**config.mk**
```make
export PLATFORM = asap7
export DESIGN_NAME = seg_scan_driver
export DESIGN_NICKNAME = d
export VERILOG_FILES = /design/src/rtl/seg_pkg.sv /design/src/rtl/seg_scan_driver_decode.sv /design/src/rtl/seg_scan_driver.sv
export SDC_FILE = /design/constraint.sdc
export NUM_CORES = 1
export LEC_CHECK = 0
export BUFFER_PORTS_ARGS = -buffer_cell BUFx2_ASAP7_75t_R
export CORE_MARGIN = 1.2
export CORE_UTILIZATION = 40
export CORNER = BC
export CTS_BUF_LIST = BUFx16f_ASAP7_75t_R
export CTS_CLUSTER_SIZE = 10
export DETAILED_ROUTE_END_ITERATION = 10
export GPL_TIMING_DRIVEN = 0
export HOLD_SLACK_MARGIN = 2.0
export SLEW_MARGIN = 20
export SYNTH_ARGS = -nofsm -noshare
export SYNTH_HDL_FRONTEND = slang
export SYNTH_SLANG_ARGS = --single-unit
```
**constraint.sdc**
```tcl
# times in ps, capacitances in fF
create_clock -name clk -period 320 [get_ports clk]
set_input_delay 32 -clock clk [delete_from_list [all_inputs] [get_ports clk]]
set_output_delay 32 -clock clk [all_outputs]
set_load 1 [all_outputs]
```
**src/rtl/seg_pkg.sv**
```systemverilog
// Shared types and active-low segment patterns for the seven-segment scan driver.
// Bit order is {a,b,c,d,e,f,g,dp}; a cleared bit lights the segment.
package seg_pkg;

    typedef logic [3:0] digit_t;

    localparam int unsigned SEG_W  = 8;
    localparam int unsigned DP_BIT = 0;

    localparam logic [SEG_W-1:0] SEG_0     = 8'h03;
    localparam logic [SEG_W-1:0] SEG_1     = 8'h9F;
    localparam logic [SEG_W-1:0] SEG_2     = 8'h25;
    localparam logic [SEG_W-1:0] SEG_3     = 8'h0D;
    localparam logic [SEG_W-1:0] SEG_4     = 8'h99;
    localparam logic [SEG_W-1:0] SEG_5     = 8'h49;
    localparam logic [SEG_W-1:0] SEG_6     = 8'h41;
    localparam logic [SEG_W-1:0] SEG_7     = 8'h1F;
    localparam logic [SEG_W-1:0] SEG_8     = 8'h01;
    localparam logic [SEG_W-1:0] SEG_9     = 8'h09;
    localparam logic [SEG_W-1:0] SEG_A     = 8'h11;
    localparam logic [SEG_W-1:0] SEG_B     = 8'hC1;
    localparam logic [SEG_W-1:0] SEG_C     = 8'h63;
    localparam logic [SEG_W-1:0] SEG_D     = 8'h85;
    localparam logic [SEG_W-1:0] SEG_E     = 8'h61;
    localparam logic [SEG_W-1:0] SEG_F     = 8'h71;
    localparam logic [SEG_W-1:0] SEG_BLANK = 8'hFF;

endpackage

```
**src/rtl/seg_scan_driver_decode.sv**
```systemverilog
// Combinational 4-bit value to active-low segment pattern (decimal point not driven).
// With hex_en low, values 10..15 render dark.
module seg_decode
    import seg_pkg::*;
(
    input  digit_t             value,
    input  logic               hex_en,
    output logic [SEG_W-1:0]   pattern_c
);

    always_comb begin
        pattern_c = SEG_BLANK;
        case (value)
            4'h0: pattern_c = SEG_0;
            4'h1: pattern_c = SEG_1;
            4'h2: pattern_c = SEG_2;
            4'h3: pattern_c = SEG_3;
            4'h4: pattern_c = SEG_4;
            4'h5: pattern_c = SEG_5;
            4'h6: pattern_c = SEG_6;
            4'h7: pattern_c = SEG_7;
            4'h8: pattern_c = SEG_8;
            4'h9: pattern_c = SEG_9;
            4'hA: pattern_c = hex_en ? SEG_A : SEG_BLANK;
            4'hB: pattern_c = hex_en ? SEG_B : SEG_BLANK;
            4'hC: pattern_c = hex_en ? SEG_C : SEG_BLANK;
            4'hD: pattern_c = hex_en ? SEG_D : SEG_BLANK;
            4'hE: pattern_c = hex_en ? SEG_E : SEG_BLANK;
            4'hF: pattern_c = hex_en ? SEG_F : SEG_BLANK;
            default: pattern_c = SEG_BLANK;
        endcase
    end

endmodule

```
**src/rtl/seg_scan_driver.sv**
```systemverilog
// Time-multiplexed seven-segment driver: one-hot anode scan, shadow-buffered digits,
// leading-zero suppression, per-digit blanking and dead time between slots.
module seg_scan_driver
    import seg_pkg::*;
#(
    parameter int unsigned NUM_DIGITS   = 4,
    parameter int unsigned REFRESH_DIV  = 100000,
    parameter int unsigned BLANK_CYCLES = 1,
    parameter bit          HEX_EN       = 1'b1
) (
    input  logic                    clk,
    input  logic                    rst,
    input  logic                    load,
    input  logic [4*NUM_DIGITS-1:0] digits,
    input  logic [NUM_DIGITS-1:0]   dp,
    input  logic [NUM_DIGITS-1:0]   blank_mask,
    input  logic                    lz_en,
    output logic [NUM_DIGITS-1:0]   anode,
    output logic [SEG_W-1:0]        cathode,
    output logic                    frame_done
);

    localparam int unsigned CNT_W = (REFRESH_DIV > 1) ? $clog2(REFRESH_DIV) : 1;
    localparam int unsigned IDX_W = (NUM_DIGITS > 1) ? $clog2(NUM_DIGITS) : 1;

    localparam logic [CNT_W-1:0] CNT_LAST = CNT_W'(REFRESH_DIV - 1);
    localparam logic [CNT_W-1:0] CNT_DEAD = CNT_W'(BLANK_CYCLES);
    localparam logic [IDX_W-1:0] IDX_LAST = IDX_W'(NUM_DIGITS - 1);

    logic [CNT_W-1:0]               cnt;
    logic [IDX_W-1:0]               idx;

    digit_t [NUM_DIGITS-1:0]        pend_val;
    logic   [NUM_DIGITS-1:0]        pend_dp;
    logic   [NUM_DIGITS-1:0]        pend_mask;
    digit_t [NUM_DIGITS-1:0]        disp_val;
    logic   [NUM_DIGITS-1:0]        disp_dp;
    logic   [NUM_DIGITS-1:0]        disp_mask;

    // Registered wrap so frame_done lines up with digit 0's first output cycle
    logic                           wrap_q;

    logic                           slot_end_c;
    logic                           wrap_c;
    logic                           dead_c;
    logic [NUM_DIGITS-1:0]          supp_c;
    logic                           zero_run_c;
    digit_t                         cur_val_c;
    logic [SEG_W-1:0]               dec_c;
    logic [NUM_DIGITS-1:0]          anode_c;
    logic [SEG_W-1:0]               cathode_c;

    always_comb begin
        slot_end_c = (cnt == CNT_LAST);
        wrap_c     = slot_end_c && (idx == IDX_LAST);
        dead_c     = (BLANK_CYCLES != 0) && (cnt < CNT_DEAD);
        cur_val_c  = disp_val[idx];
    end

    // A digit is a leading zero when it and every more significant digit are zero
    always_comb begin
        zero_run_c = 1'b1;
        supp_c     = '0;
        for (int i = NUM_DIGITS - 1; i >= 0; i--) begin
            zero_run_c = zero_run_c & (disp_val[i] == 4'h0);
            supp_c[i]  = lz_en & zero_run_c & (i != 0);
        end
    end

    seg_decode u_decode (
        .value     (cur_val_c),
        .hex_en    (HEX_EN),
        .pattern_c (dec_c)
    );

    always_comb begin
        anode_c   = '0;
        cathode_c = SEG_BLANK;
        if (!dead_c) begin
            anode_c = NUM_DIGITS'(1) << idx;
            if (!disp_mask[idx]) begin
                cathode_c = supp_c[idx] ? SEG_BLANK : dec_c;
                if (disp_dp[idx]) begin
                    cathode_c[DP_BIT] = 1'b0;
                end
            end
        end
    end

    always_ff @(posedge clk) begin
        if (rst) begin
            cnt        <= '0;
            idx        <= '0;
            pend_val   <= '0;
            pend_dp    <= '0;
            pend_mask  <= '0;
            disp_val   <= '0;
            disp_dp    <= '0;
            disp_mask  <= '0;
            wrap_q     <= 1'b0;
            anode      <= '0;
            cathode    <= SEG_BLANK;
            frame_done <= 1'b0;
        end else begin
            if (slot_end_c) begin
                cnt <= '0;
                idx <= (idx == IDX_LAST) ? '0 : idx + IDX_W'(1);
            end else begin
                cnt <= cnt + CNT_W'(1);
            end

            if (load) begin
                pend_val  <= digits;
                pend_dp   <= dp;
                pend_mask <= blank_mask;
            end

            // Display takes the pending value held before this edge, so a load
            // landing on the wrap cycle waits for the following frame
            if (wrap_c) begin
                disp_val  <= pend_val;
                disp_dp   <= pend_dp;
                disp_mask <= pend_mask;
            end

            wrap_q     <= wrap_c;
            frame_done <= wrap_q;
            anode      <= anode_c;
            cathode    <= cathode_c;
        end
    end

endmodule

```
==> flow_summary_export.csv, run 1 <==
group,metric,value,unit
run_status,status,"finished, final reports clean",
sta,finClkSkew,3.12,ps
routing,drtAntennaViolNets,0,
placed_design,hpwl,641,um
clocking,cts_sinks,81,
sta,rsz0062_at_grt,"no",
routing,vias_per_cell,6.62,
synth,synth.avg_cell_area,0.150,um^2
setup_path,reg2reg_slack,77,ps
floorplanning,io_pins,41,
clocking,ctsResizeCount,0,
sta,slew_headroom,79.5,%
clocking,clock_latency,39,ps
setup_path,r2r_cells,6,
clocking,cts_root_buf,"BUFx16f",
global_route,grt.overflow.total,0,
sta,layout_min_cycle_time,243,ps
cells_and_area,fillCellCount,600,
min_path,hp-class,"in -> reg",
synth,synth-warning-count,1,
synth,syn_nets,372,
global_route,grt_pass1_vias,2949,
setup_path,r2r-start,"cnt[0]",
cells_and_area,seqCellArea,23.6,um^2
floorplanning,initial_core_util,41.4,%
global_route,grt_pass1_wl,1370,um
routing,wl_per_cell,1.73,um
placed_design,portBuffers,40,
sta,max_freq,4.11,GHz
clocking,cts_hold_buf,0,
min_path,hp-start,"rst",
sta,setup-tns-final,0,ps
cells_and_area,fin_util,48.4,%
routing,drc,0,
min_path,whs_path_depth,2,
clocking,path_clk_slew,9,ps
pwr,power_density,15000,nW/um^2
setup_path,worstSetupEndpointType,"flip-flop",
cells_and_area,final_net_count,423,
floorplanning,core-area,125,um^2
clocking,post-cts-setup-buffers,0,
synth,synth_cell_types,35,
setup_path,crit_type,"reg -> reg",
synth,synth_area,51.7,um^2
sta,finalSetupViolations,0,
routing,drt_first_pass_iters,2,
cells_and_area,diodes,0,
flow_run,cap_violations,0,
cells_and_area,final_cell_mix,"DFFHQNx1, BUFx2, NAND2x1, OA211x2, OAI22x1",
synth,netlist_instances,344,
sta,maxSlewViolCount,0,
routing,via_count,3176,
placed_design,gp_congestion,0.528,
clocking,htree_levels,3,
synth,ys_seq_area_share,45.7,%
floorplanning,die_w,13.8,um
clocking,clk_path_buf_depth,2,
global_route,track_usage,5.51,%
floorplanning,die_h,13.8,um
sta,tightestPinTransition,65.7,ps
routing,routed_wl,830,um
floorplanning,num_rows,41,
routing,wl_m2,365,um
sta,period_share,76.0,%
cells_and_area,multi_input_area,25.3,um^2
setup_path,timing.rr.end,"cnt[16]",
setup_path,crit_required,346,ps
setup_path,critPathArrivalTime,269,ps
cells_and_area,final_common_cell,"DFFHQNx1",
floorplanning,die-area,190,um^2
clocking,cts_made_buffers,9,
clocking,cts_tree,"built",
cells_and_area,drive_gt1_share,39.2,%
setup_path,cp_max_fo,10,
global_route,grt_max_degree,13,
setup_path,cp-start-kind,"flip-flop",
routing,wl_m4,51,um
pwr,max-vdd-ir-drop,6.77,mV
sta,hold_violations,0,
min_path,whs_endpoint,"frame_done",
cells_and_area,area_growth,16.9,%
synth,ys_ff_latch,81,
routing,initialDrtViolationCount,46,
pwr,leakagePower,38.1,nW
routing,wl_m3,388,um
-- critical path: stages, from the launching register on --
cell and delay, ps:
DFFHQNx1 50, OR5x2 48, OR5x1 37, BUFx6f 17, OR5x1 38, XOR2x2 28
AND2x4 13
-- through the flow --
| step | cells | setup WS (ps) | hold slack (ps) | instance area, um^2 | power, mW |
|---|---|---|---|---|---|
| 3_5_place_dp | 466 | 75.0 | 33.0 | 57.0 | 0.473 |
| 6_report | 480 | 76.9 | 6.07 | 60.5 | 0.907 |
| 4_1_cts | 480 | 77.6 | 4.48 | 60.5 | 0.915 |
| 3_3_place_gp | 466 | 76.3 | 32.9 | 57.0 | 0.472 |
| 5_1_grt | 480 | 71.0 | 3.21 | 60.5 | 0.929 |
| 2_1_floorplan | 344 | 83.9 | 27.2 | 51.7 | 0.456 |
-- registers in the layout, indices dropped and copies added, names as in the netlist --
| register | flops |
|---|---|
| disp_val | 16 |
| pend_mask | 4 |
| cathode | 8 |
| anode | 4 |
| pend_dp | 4 |
| frame_done | 1 |
| pend_val | 16 |
| cnt | 17 |
| wrap_q | 1 |
| idx | 2 |
| disp_dp | 4 |
| disp_mask | 4 |
-- synthesized netlist by cell type --
| master | number | area [um^2] |
|---|---|---|
| OR2x4 | 3 | 0.350 |
| NOR2x1 | 5 | 0.437 |
| MAJx2 | 1 | 0.131 |
| AND2x4 | 1 | 0.146 |
| AOI21x1 | 2 | 0.233 |
| AO21x1 | 6 | 0.525 |
| OR5x2 | 1 | 0.131 |
| AO221x1 | 6 | 0.875 |
| XNOR2x2 | 2 | 0.321 |
| NAND3x1 | 2 | 0.321 |
| AND3x1 | 19 | 1.66 |
| DFFHQNx1 | 81 | 23.6 |
| OR4x1 | 1 | 0.102 |
| AND4x2 | 1 | 0.117 |
| OA211x2 | 32 | 3.73 |
| XOR2x2 | 2 | 0.321 |
| OAI21x1 | 4 | 0.467 |
| BUFx6f | 3 | 0.437 |
| OR3x1 | 2 | 0.175 |
| BUFx3 | 4 | 0.350 |
| OAI22x1 | 24 | 3.50 |
| AND5x1 | 2 | 0.233 |
| AND4x1 | 10 | 1.02 |
| AO211x2 | 10 | 2.33 |
| AOI211x1 | 6 | 1.05 |
| BUFx2 | 15 | 1.09 |
| OA21x2 | 2 | 0.204 |
| INVx1 | 22 | 0.962 |
| NAND2x1 | 45 | 3.94 |
| OR2x2 | 1 | 0.0875 |
| AND2x2 | 20 | 1.75 |
| OR3x4 | 2 | 0.262 |
| AOI22x1 | 1 | 0.146 |
| OR5x1 | 3 | 0.350 |
| OR4x2 | 3 | 0.350 |
-- logic make-up (layout without fill, tap and decap cells) --
kind of cell / after synthesis / after routing / synth area share [%]
AO/OA/AOI/OAI: 93 / 93 / 25.3
XOR/XNOR: 4 / 4 / 1.24
adder cells (fa/ha/maj): 1 / 1 / 0.254
buffers and inverters: 44 / 98 / 5.50
flip-flops: 81 / 81 / 45.7
AND/OR/NAND/NOR: 121 / 121 / 22.1
-- layout make-up --
class | count | share of cell area [%]
Buffer | 22 | 3.11
Inverter | 22 | 1.59
Multi-Input combinational cell | 219 | 41.8
Timing Repair Buffer | 40 | 4.82
Clock buffer | 10 | 5.30
Sequential cell | 81 | 39.1
Clock inverter | 4 | 0.386
Tap cell | 82 | 3.95
-- how the worst max path moves through the flow --
stage          cells after the start  slack [ps]  endpoint   start
3_5_place_dp                       6          75   cnt[16]  cnt[0]
5_1_grt                            6          71   cnt[16]  cnt[0]
4_1_cts                            6          78   cnt[16]  cnt[0]
6_report                           6          77   cnt[16]  cnt[0]
2_1_floorplan                      6          84   cnt[16]  cnt[0]
3_3_place_gp                       6          76   cnt[16]  cnt[0]
-- layer usage --
layer | up-vias | part of all wire (%) | global-route usage (%)
M2 | 1698 | 44 | 12.1
M1 | 1343 | - | -
M6 | 0 | 0 | 0
M4 | 26 | 6.1 | 2.78
M3 | 109 | 47 | 10.1
M7 | - | 0 | 0
M5 | 0 | 3.0 | 2.25
-- power breakdown --
group | internal, mW | switching (mW) | total [mW]
Sequential | 0.398 | 0.0104 | 0.409
Clock | 0.287 | 0.158 | 0.444
Combinational | 0.0299 | 0.0242 | 0.0541
No activity file was read; power rests on OpenSTA's default activity.
==> run 2: changes to the inputs <==
- clock period: 320 -> 205 ps (I/O delays scaled with it)
==> flow_summary_export.csv, run 2 (synthesis results as in run 1) <==
group,metric,value,unit
floorplanning,initial_core_util,41.4,%
floorplanning,die_w,13.8,um
sta,layout_min_cycle_time,213,ps
global_route,grt_max_degree,13,
sta,hold_slack,3.66,ps
global_route,grt_pass1_vias,3280,
sta,finalSetupViolations,27,
sta,setup_slack,-7.55,ps
routing,drc,0,
clocking,clock_latency,38,ps
run_status,violations,"negative setup slack",
cells_and_area,final_net_count,469,
min_path,hp-class,"in -> reg",
cells_and_area,drive_gt1_share,46.7,%
sta,slew_headroom,86.5,%
cells_and_area,finalNonFillerCells,527,
run_status,status,"finished with violations",
sta,hold_violations,0,
routing,wl_per_cell,1.69,um
placed_design,portBuffers,40,
sta,period_share,104,%
floorplanning,die_h,13.8,um
setup_path,worstSetupEndpointType,"flip-flop",
sta,tightestPinTransition,43.3,ps
setup_path,crit_required,236,ps
placed_design,pre_cts_ws,-37.4,ps
clocking,cts_root_buf,"BUFx16f",
global_route,track_usage,6.06,%
clocking,htree_levels,3,
clocking,cts_tree,"built",
sta,setup-tns-final,-141,ps
cells_and_area,fin_util,52.5,%
clocking,cts_sinks,81,
placed_design,gp_congestion,0.523,
global_route,grt.overflow.total,0,
cells_and_area,top_register,"cnt",
setup_path,crit_type,"reg -> reg",
routing,drt_first_pass_iters,2,
sta,maxSlewViolCount,0,
cells_and_area,final_cell_mix,"DFFHQNx1, BUFx2, NAND2x1, OA211x2, OAI22x1",
setup_path,cp-start-kind,"flip-flop",
cells_and_area,diodes,0,
pwr,max-vdd-ir-drop,12.3,mV
setup_path,critPathArrivalTime,244,ps
cells_and_area,largest_reg_flops,17,
sta,finClkSkew,4.19,ps
placed_design,hpwl,643,um
flow_run,cap_violations,0,
floorplanning,die-area,190,um^2
cells_and_area,reg_top3,"cnt (17), disp_val (16), pend_val (16)",
routing,via_count,3287,
pwr,power_density,22000,nW/um^2
cells_and_area,area_growth,26.7,%
clocking,path_clk_slew,9,ps
cells_and_area,final_common_cell,"DFFHQNx1",
clocking,cts_made_buffers,9,
global_route,grt_pass1_wl,1510,um
sta,max_freq,4.70,GHz
routing,vias_per_cell,6.24,
routing,initialDrtViolationCount,42,
pwr,leakagePower,44.1,nW
floorplanning,num_rows,41,
routing,routed_wl,890,um
floorplanning,core-area,125,um^2
floorplanning,io_pins,41,
setup_path,cp_max_fo,5,
clocking,clk_path_buf_depth,2,
routing,drtAntennaViolNets,0,
sta,rsz0062_at_grt,"yes",
placed_design,dp.cells,466,
run 2: final cells by class:
class                      count  area [um^2]
tap                           82         2.39
timing repair buffer          87         7.26
clock buffer                  10         3.21
multi-input combinational    219         25.5
buffer                        21         2.30
clock inverter                 5        0.262
inverter                      22        0.991
fill                         624         59.4
sequential                    81         23.6
run 2: where the power goes:
| group | switching (mW) | internal, mW | leakage, nW | total (mW) |
|---|---|---|---|---|
| registers | 0.0143 | 0.622 | 13.0 | 0.637 |
| clock network | 0.247 | 0.448 | 3.39 | 0.695 |
| logic | 0.0450 | 0.0634 | 27.7 | 0.109 |
| total | 0.306 | 1.13 | 44.1 | 1.44 |
run 2: critical path, cell delays in order, from the launching register on:
cell	delay, ps
DFFHQNx1	37
OR5x2	42
BUFx3	16
NOR2x1	8
AND4x1	25
BUFx6f	16
AO21x1	16
BUFx6f	18
BUFx12f	15
OAI22x1	9
run 2: through the flow:
step	power, mW	cell area [um^2]
global route	1.47	65.6
global placement	0.741	57.7
CTS	1.45	64.8
detailed placement	0.742	57.7
finish	1.44	65.6
floorplan	0.716	52.4
run 2: repair_timing:
item / CTS / global route
cloned: 4 / 0
hold buffers: 19 / 5
pin swaps: 9 / 4
gates resized for setup: 14 / 5
setup buffers: 14 / 5
endpoints found under the hold margin: 19 / 5
setup endpoints to repair: 43 / 44
run 2: path summary, 6_finish.rpt:
| kind | depth (start not counted) | start | slack, ps | endpoint |
|---|---|---|---|---|
| worst max-delay path | 9 | cnt[4] | -8 | disp_val[14] |
| worst min-delay path | 2 | digits[11] | 4 | pend_val[11] |
| worst max register to register | 9 | cnt[4] | -8 | disp_val[14] |
| worst min register to register | 1 | pend_val[13] | 34 | disp_val[13] |
run 2: routing by layer:
layer	routed length (um)	global-route usage [%]
M5	28	2.45
M2	384	13.1
M3	424	11.6
M6	0	0
M7	0	0
M4	51	2.66
==> run 3: changes to the inputs <==
- CTS_BUF_LIST: BUFx16f_ASAP7_75t_R -> default
- clock period: 205 -> 200 ps (I/O delays scaled with it)
==> flow_summary_export.csv, run 3 (synthesis results as in run 1) <==
group,metric,value,unit
setup_path,crit_type,"reg -> reg",
global_route,track_usage,6.08,%
cells_and_area,seqCellArea,23.6,um^2
sta,hold_slack,7.38,ps
clocking,cts_made_buffers,9,
placed_design,pre_cts_ws,-42.4,ps
clocking,cts_tree,"built",
floorplanning,die_w,13.8,um
floorplanning,num_rows,41,
flow_run,cap_violations,0,
cells_and_area,area_growth,29.2,%
setup_path,crit_family,"simple AND/OR/NAND/NOR gates",
setup_path,r2r_cells,9,
pwr,power_density,18700,nW/um^2
cells_and_area,final_net_count,496,
floorplanning,die-area,190,um^2
routing,via_count,3528,
setup_path,critical_path_buf_inv_count,4,
setup_path,r2r-start,"cnt[1]",
cells_and_area,design_area,66.8,um^2
sta,setup-tns-final,-399,ps
setup_path,cp-start-kind,"flip-flop",
setup_path,critical_path_depth,9,
routing,vias_per_cell,6.36,
min_path,hp-class,"in -> reg",
global_route,grt_max_degree,14,
cells_and_area,reg_top3,"cnt (17), disp_val (16), pend_val (16)",
global_route,grt.overflow.total,0,
global_route,m2_usage,12.9,%
setup_path,critPathArrivalTime,261,ps
routing,wl_m3,447,um
setup_path,slowest_stage,"OR5x2",
routing,drtAntennaViolNets,0,
sta,finClkSkew,3.59,ps
routing,routed_wl,921,um
cells_and_area,final_cell_mix,"BUFx2, DFFHQNx1, NAND2x1, OA211x2, OAI22x1",
sta,rsz0062_at_grt,"yes",
sta,hold_violations,0,
cells_and_area,multi_input_area,25.7,um^2
clocking,cts_sinks,81,
pwr,max-vdd-ir-drop,8.59,mV
cells_and_area,largest_reg_flops,17,
cells_and_area,diodes,0,
setup_path,crit_required,247,ps
routing,drc,0,
min_path,hp-start,"rst",
setup_path,worstPathCellList,"OR5x2 > BUFx6f > NOR2x2 > AND4x1 > BUFx6f > AO21x1 > BUFx6f > BUFx12f > OAI22x1",
min_path,whs_path_depth,4,
clocking,clk_path_buf_depth,2,
cells_and_area,drive_gt1_share,50.7,%
sta,layout_min_cycle_time,215,ps
floorplanning,io_pins,41,
placed_design,placed_area,57.7,um^2
min_path,whs_endpoint,"frame_done",
sta,maxSlewViolCount,0,
global_route,grt_pass1_wl,1510,um
cells_and_area,top_register,"cnt",
global_route,gr-max-usage-layer,"M2",
setup_path,timing.rr.end,"disp_val[0]",
global_route,grtUsagem3,11.7,%
floorplanning,initial_core_util,41.4,%
clocking,clock_latency,49,ps
cells_and_area,fillCellCount,638,
sta,setup_slack,-14.9,ps
floorplanning,die_h,13.8,um
routing,drt_first_pass_iters,2,
routing,wl_per_cell,1.66,um
cells_and_area,final_common_cell,"BUFx2",
clocking,htree_levels,3,
placed_design,gp_congestion,0.543,
routing,wl_m2,390,um
placed_design,hpwl,634,um
sta,max_freq,4.65,GHz
global_route,grt_pass1_vias,3331,
sta,slew_headroom,86.5,%
sta,period_share,107,%
setup_path,cp_max_fo,5,
setup_path,crit_top_cell,"BUFx6f",
sta,finalSetupViolations,33,
clocking,cts_root_buf,"BUFx4",
global_route,m4_usage,2.93,%
sta,tightestPinTransition,43.1,ps
setup_path,cpPeakStageDelay,45,ps
routing,initialDrtViolationCount,44,
clocking,path_clk_slew,18,ps
routing,wl_m4,51,um
floorplanning,core-area,125,um^2
pwr,leakagePower,44.7,nW
setup_path,reg2reg_slack,-15,ps
run_status,status,"finished with violations",
run_status,violations,"negative setup slack",
setup_path,worstSetupEndpointType,"flip-flop",
placed_design,portBuffers,40,
## run 3: changes by cell type in the layout (fill, tap and decap cells not counted), sizes merged
cell / before / now
INV: 27 / 24
BUF: 118 / 149
## run 3: worst max-delay path by stage
| stage | startpoint | endpoint | slack [ps] |
|---|---|---|---|
| 2_1_floorplan | cnt[0] | cnt[16] | -34 |
| 3_5_place_dp | cnt[0] | cnt[16] | -42 |
| 3_3_place_gp | cnt[0] | cnt[16] | -42 |
| 4_1_cts | cnt[0] | cnt[16] | -17 |
| 6_report | cnt[1] | disp_val[0] | -15 |
| 5_1_grt | cnt[1] | disp_val[5] | -22 |
## run 3: layout make-up
class / count / share of cell area [%]
multi-input combinational: 219 / 38.5
clock buffer: 14 / 2.95
tap: 82 / 3.58
clock inverter: 2 / 0.262
sequential: 81 / 35.4
timing repair buffer: 114 / 14.4
buffer: 21 / 3.45
inverter: 22 / 1.48
## run 3: worst register-to-register path, delay by kind of cell, from the launching register on
| kind | cells | stage delay (ps) |
|---|---|---|
| and+or+nand+nor | 3 | 77 |
| buffers and inverters | 4 | 69 |
| DFF | 1 | 40 |
| AOI/OAI and AO/OA | 2 | 28 |
## run 3: power by group
part | switching [mW] | internal (mW) | total (mW)
logic | 0.0495 | 0.0754 | 0.125
registers | 0.0144 | 0.629 | 0.644
clock network | 0.221 | 0.260 | 0.481
total | 0.285 | 0.965 | 1.25
## run 3: layer usage
layer / up-vias / part of all wire [%]
M2: 1922 / 42
M5: 0 / 3.5
M6: 0 / 0
M4: 30 / 5.5
M3: 86 / 49
M7: - / 0
M1: 1490 / -
## run 3: timing repair
| item | 4_1_cts | 5_1_grt |
|---|---|---|
| setup endpoints to repair | 44 | 45 |
| gates resized for setup | 20 | 14 |
| pin swaps | 9 | 9 |
| setup buffers | 16 | 3 |
| endpoints found under the hold margin | 28 | 0 |
| cloned | 4 | 1 |
| hold buffers | 50 | 0 |
## run 3: through the flow
| stage | utilization [%] | power [mW] | std cells |
|---|---|---|---|
| final | 53.5 | 1.25 | 555 |
| after detailed placement | 46.2 | 0.760 | 466 |
| after floorplan | - | 0.734 | 344 |
| after global placement | 46.2 | 0.759 | 466 |
| after CTS | 53.0 | 1.25 | 552 |
| after global routing | 53.5 | 1.28 | 555 |
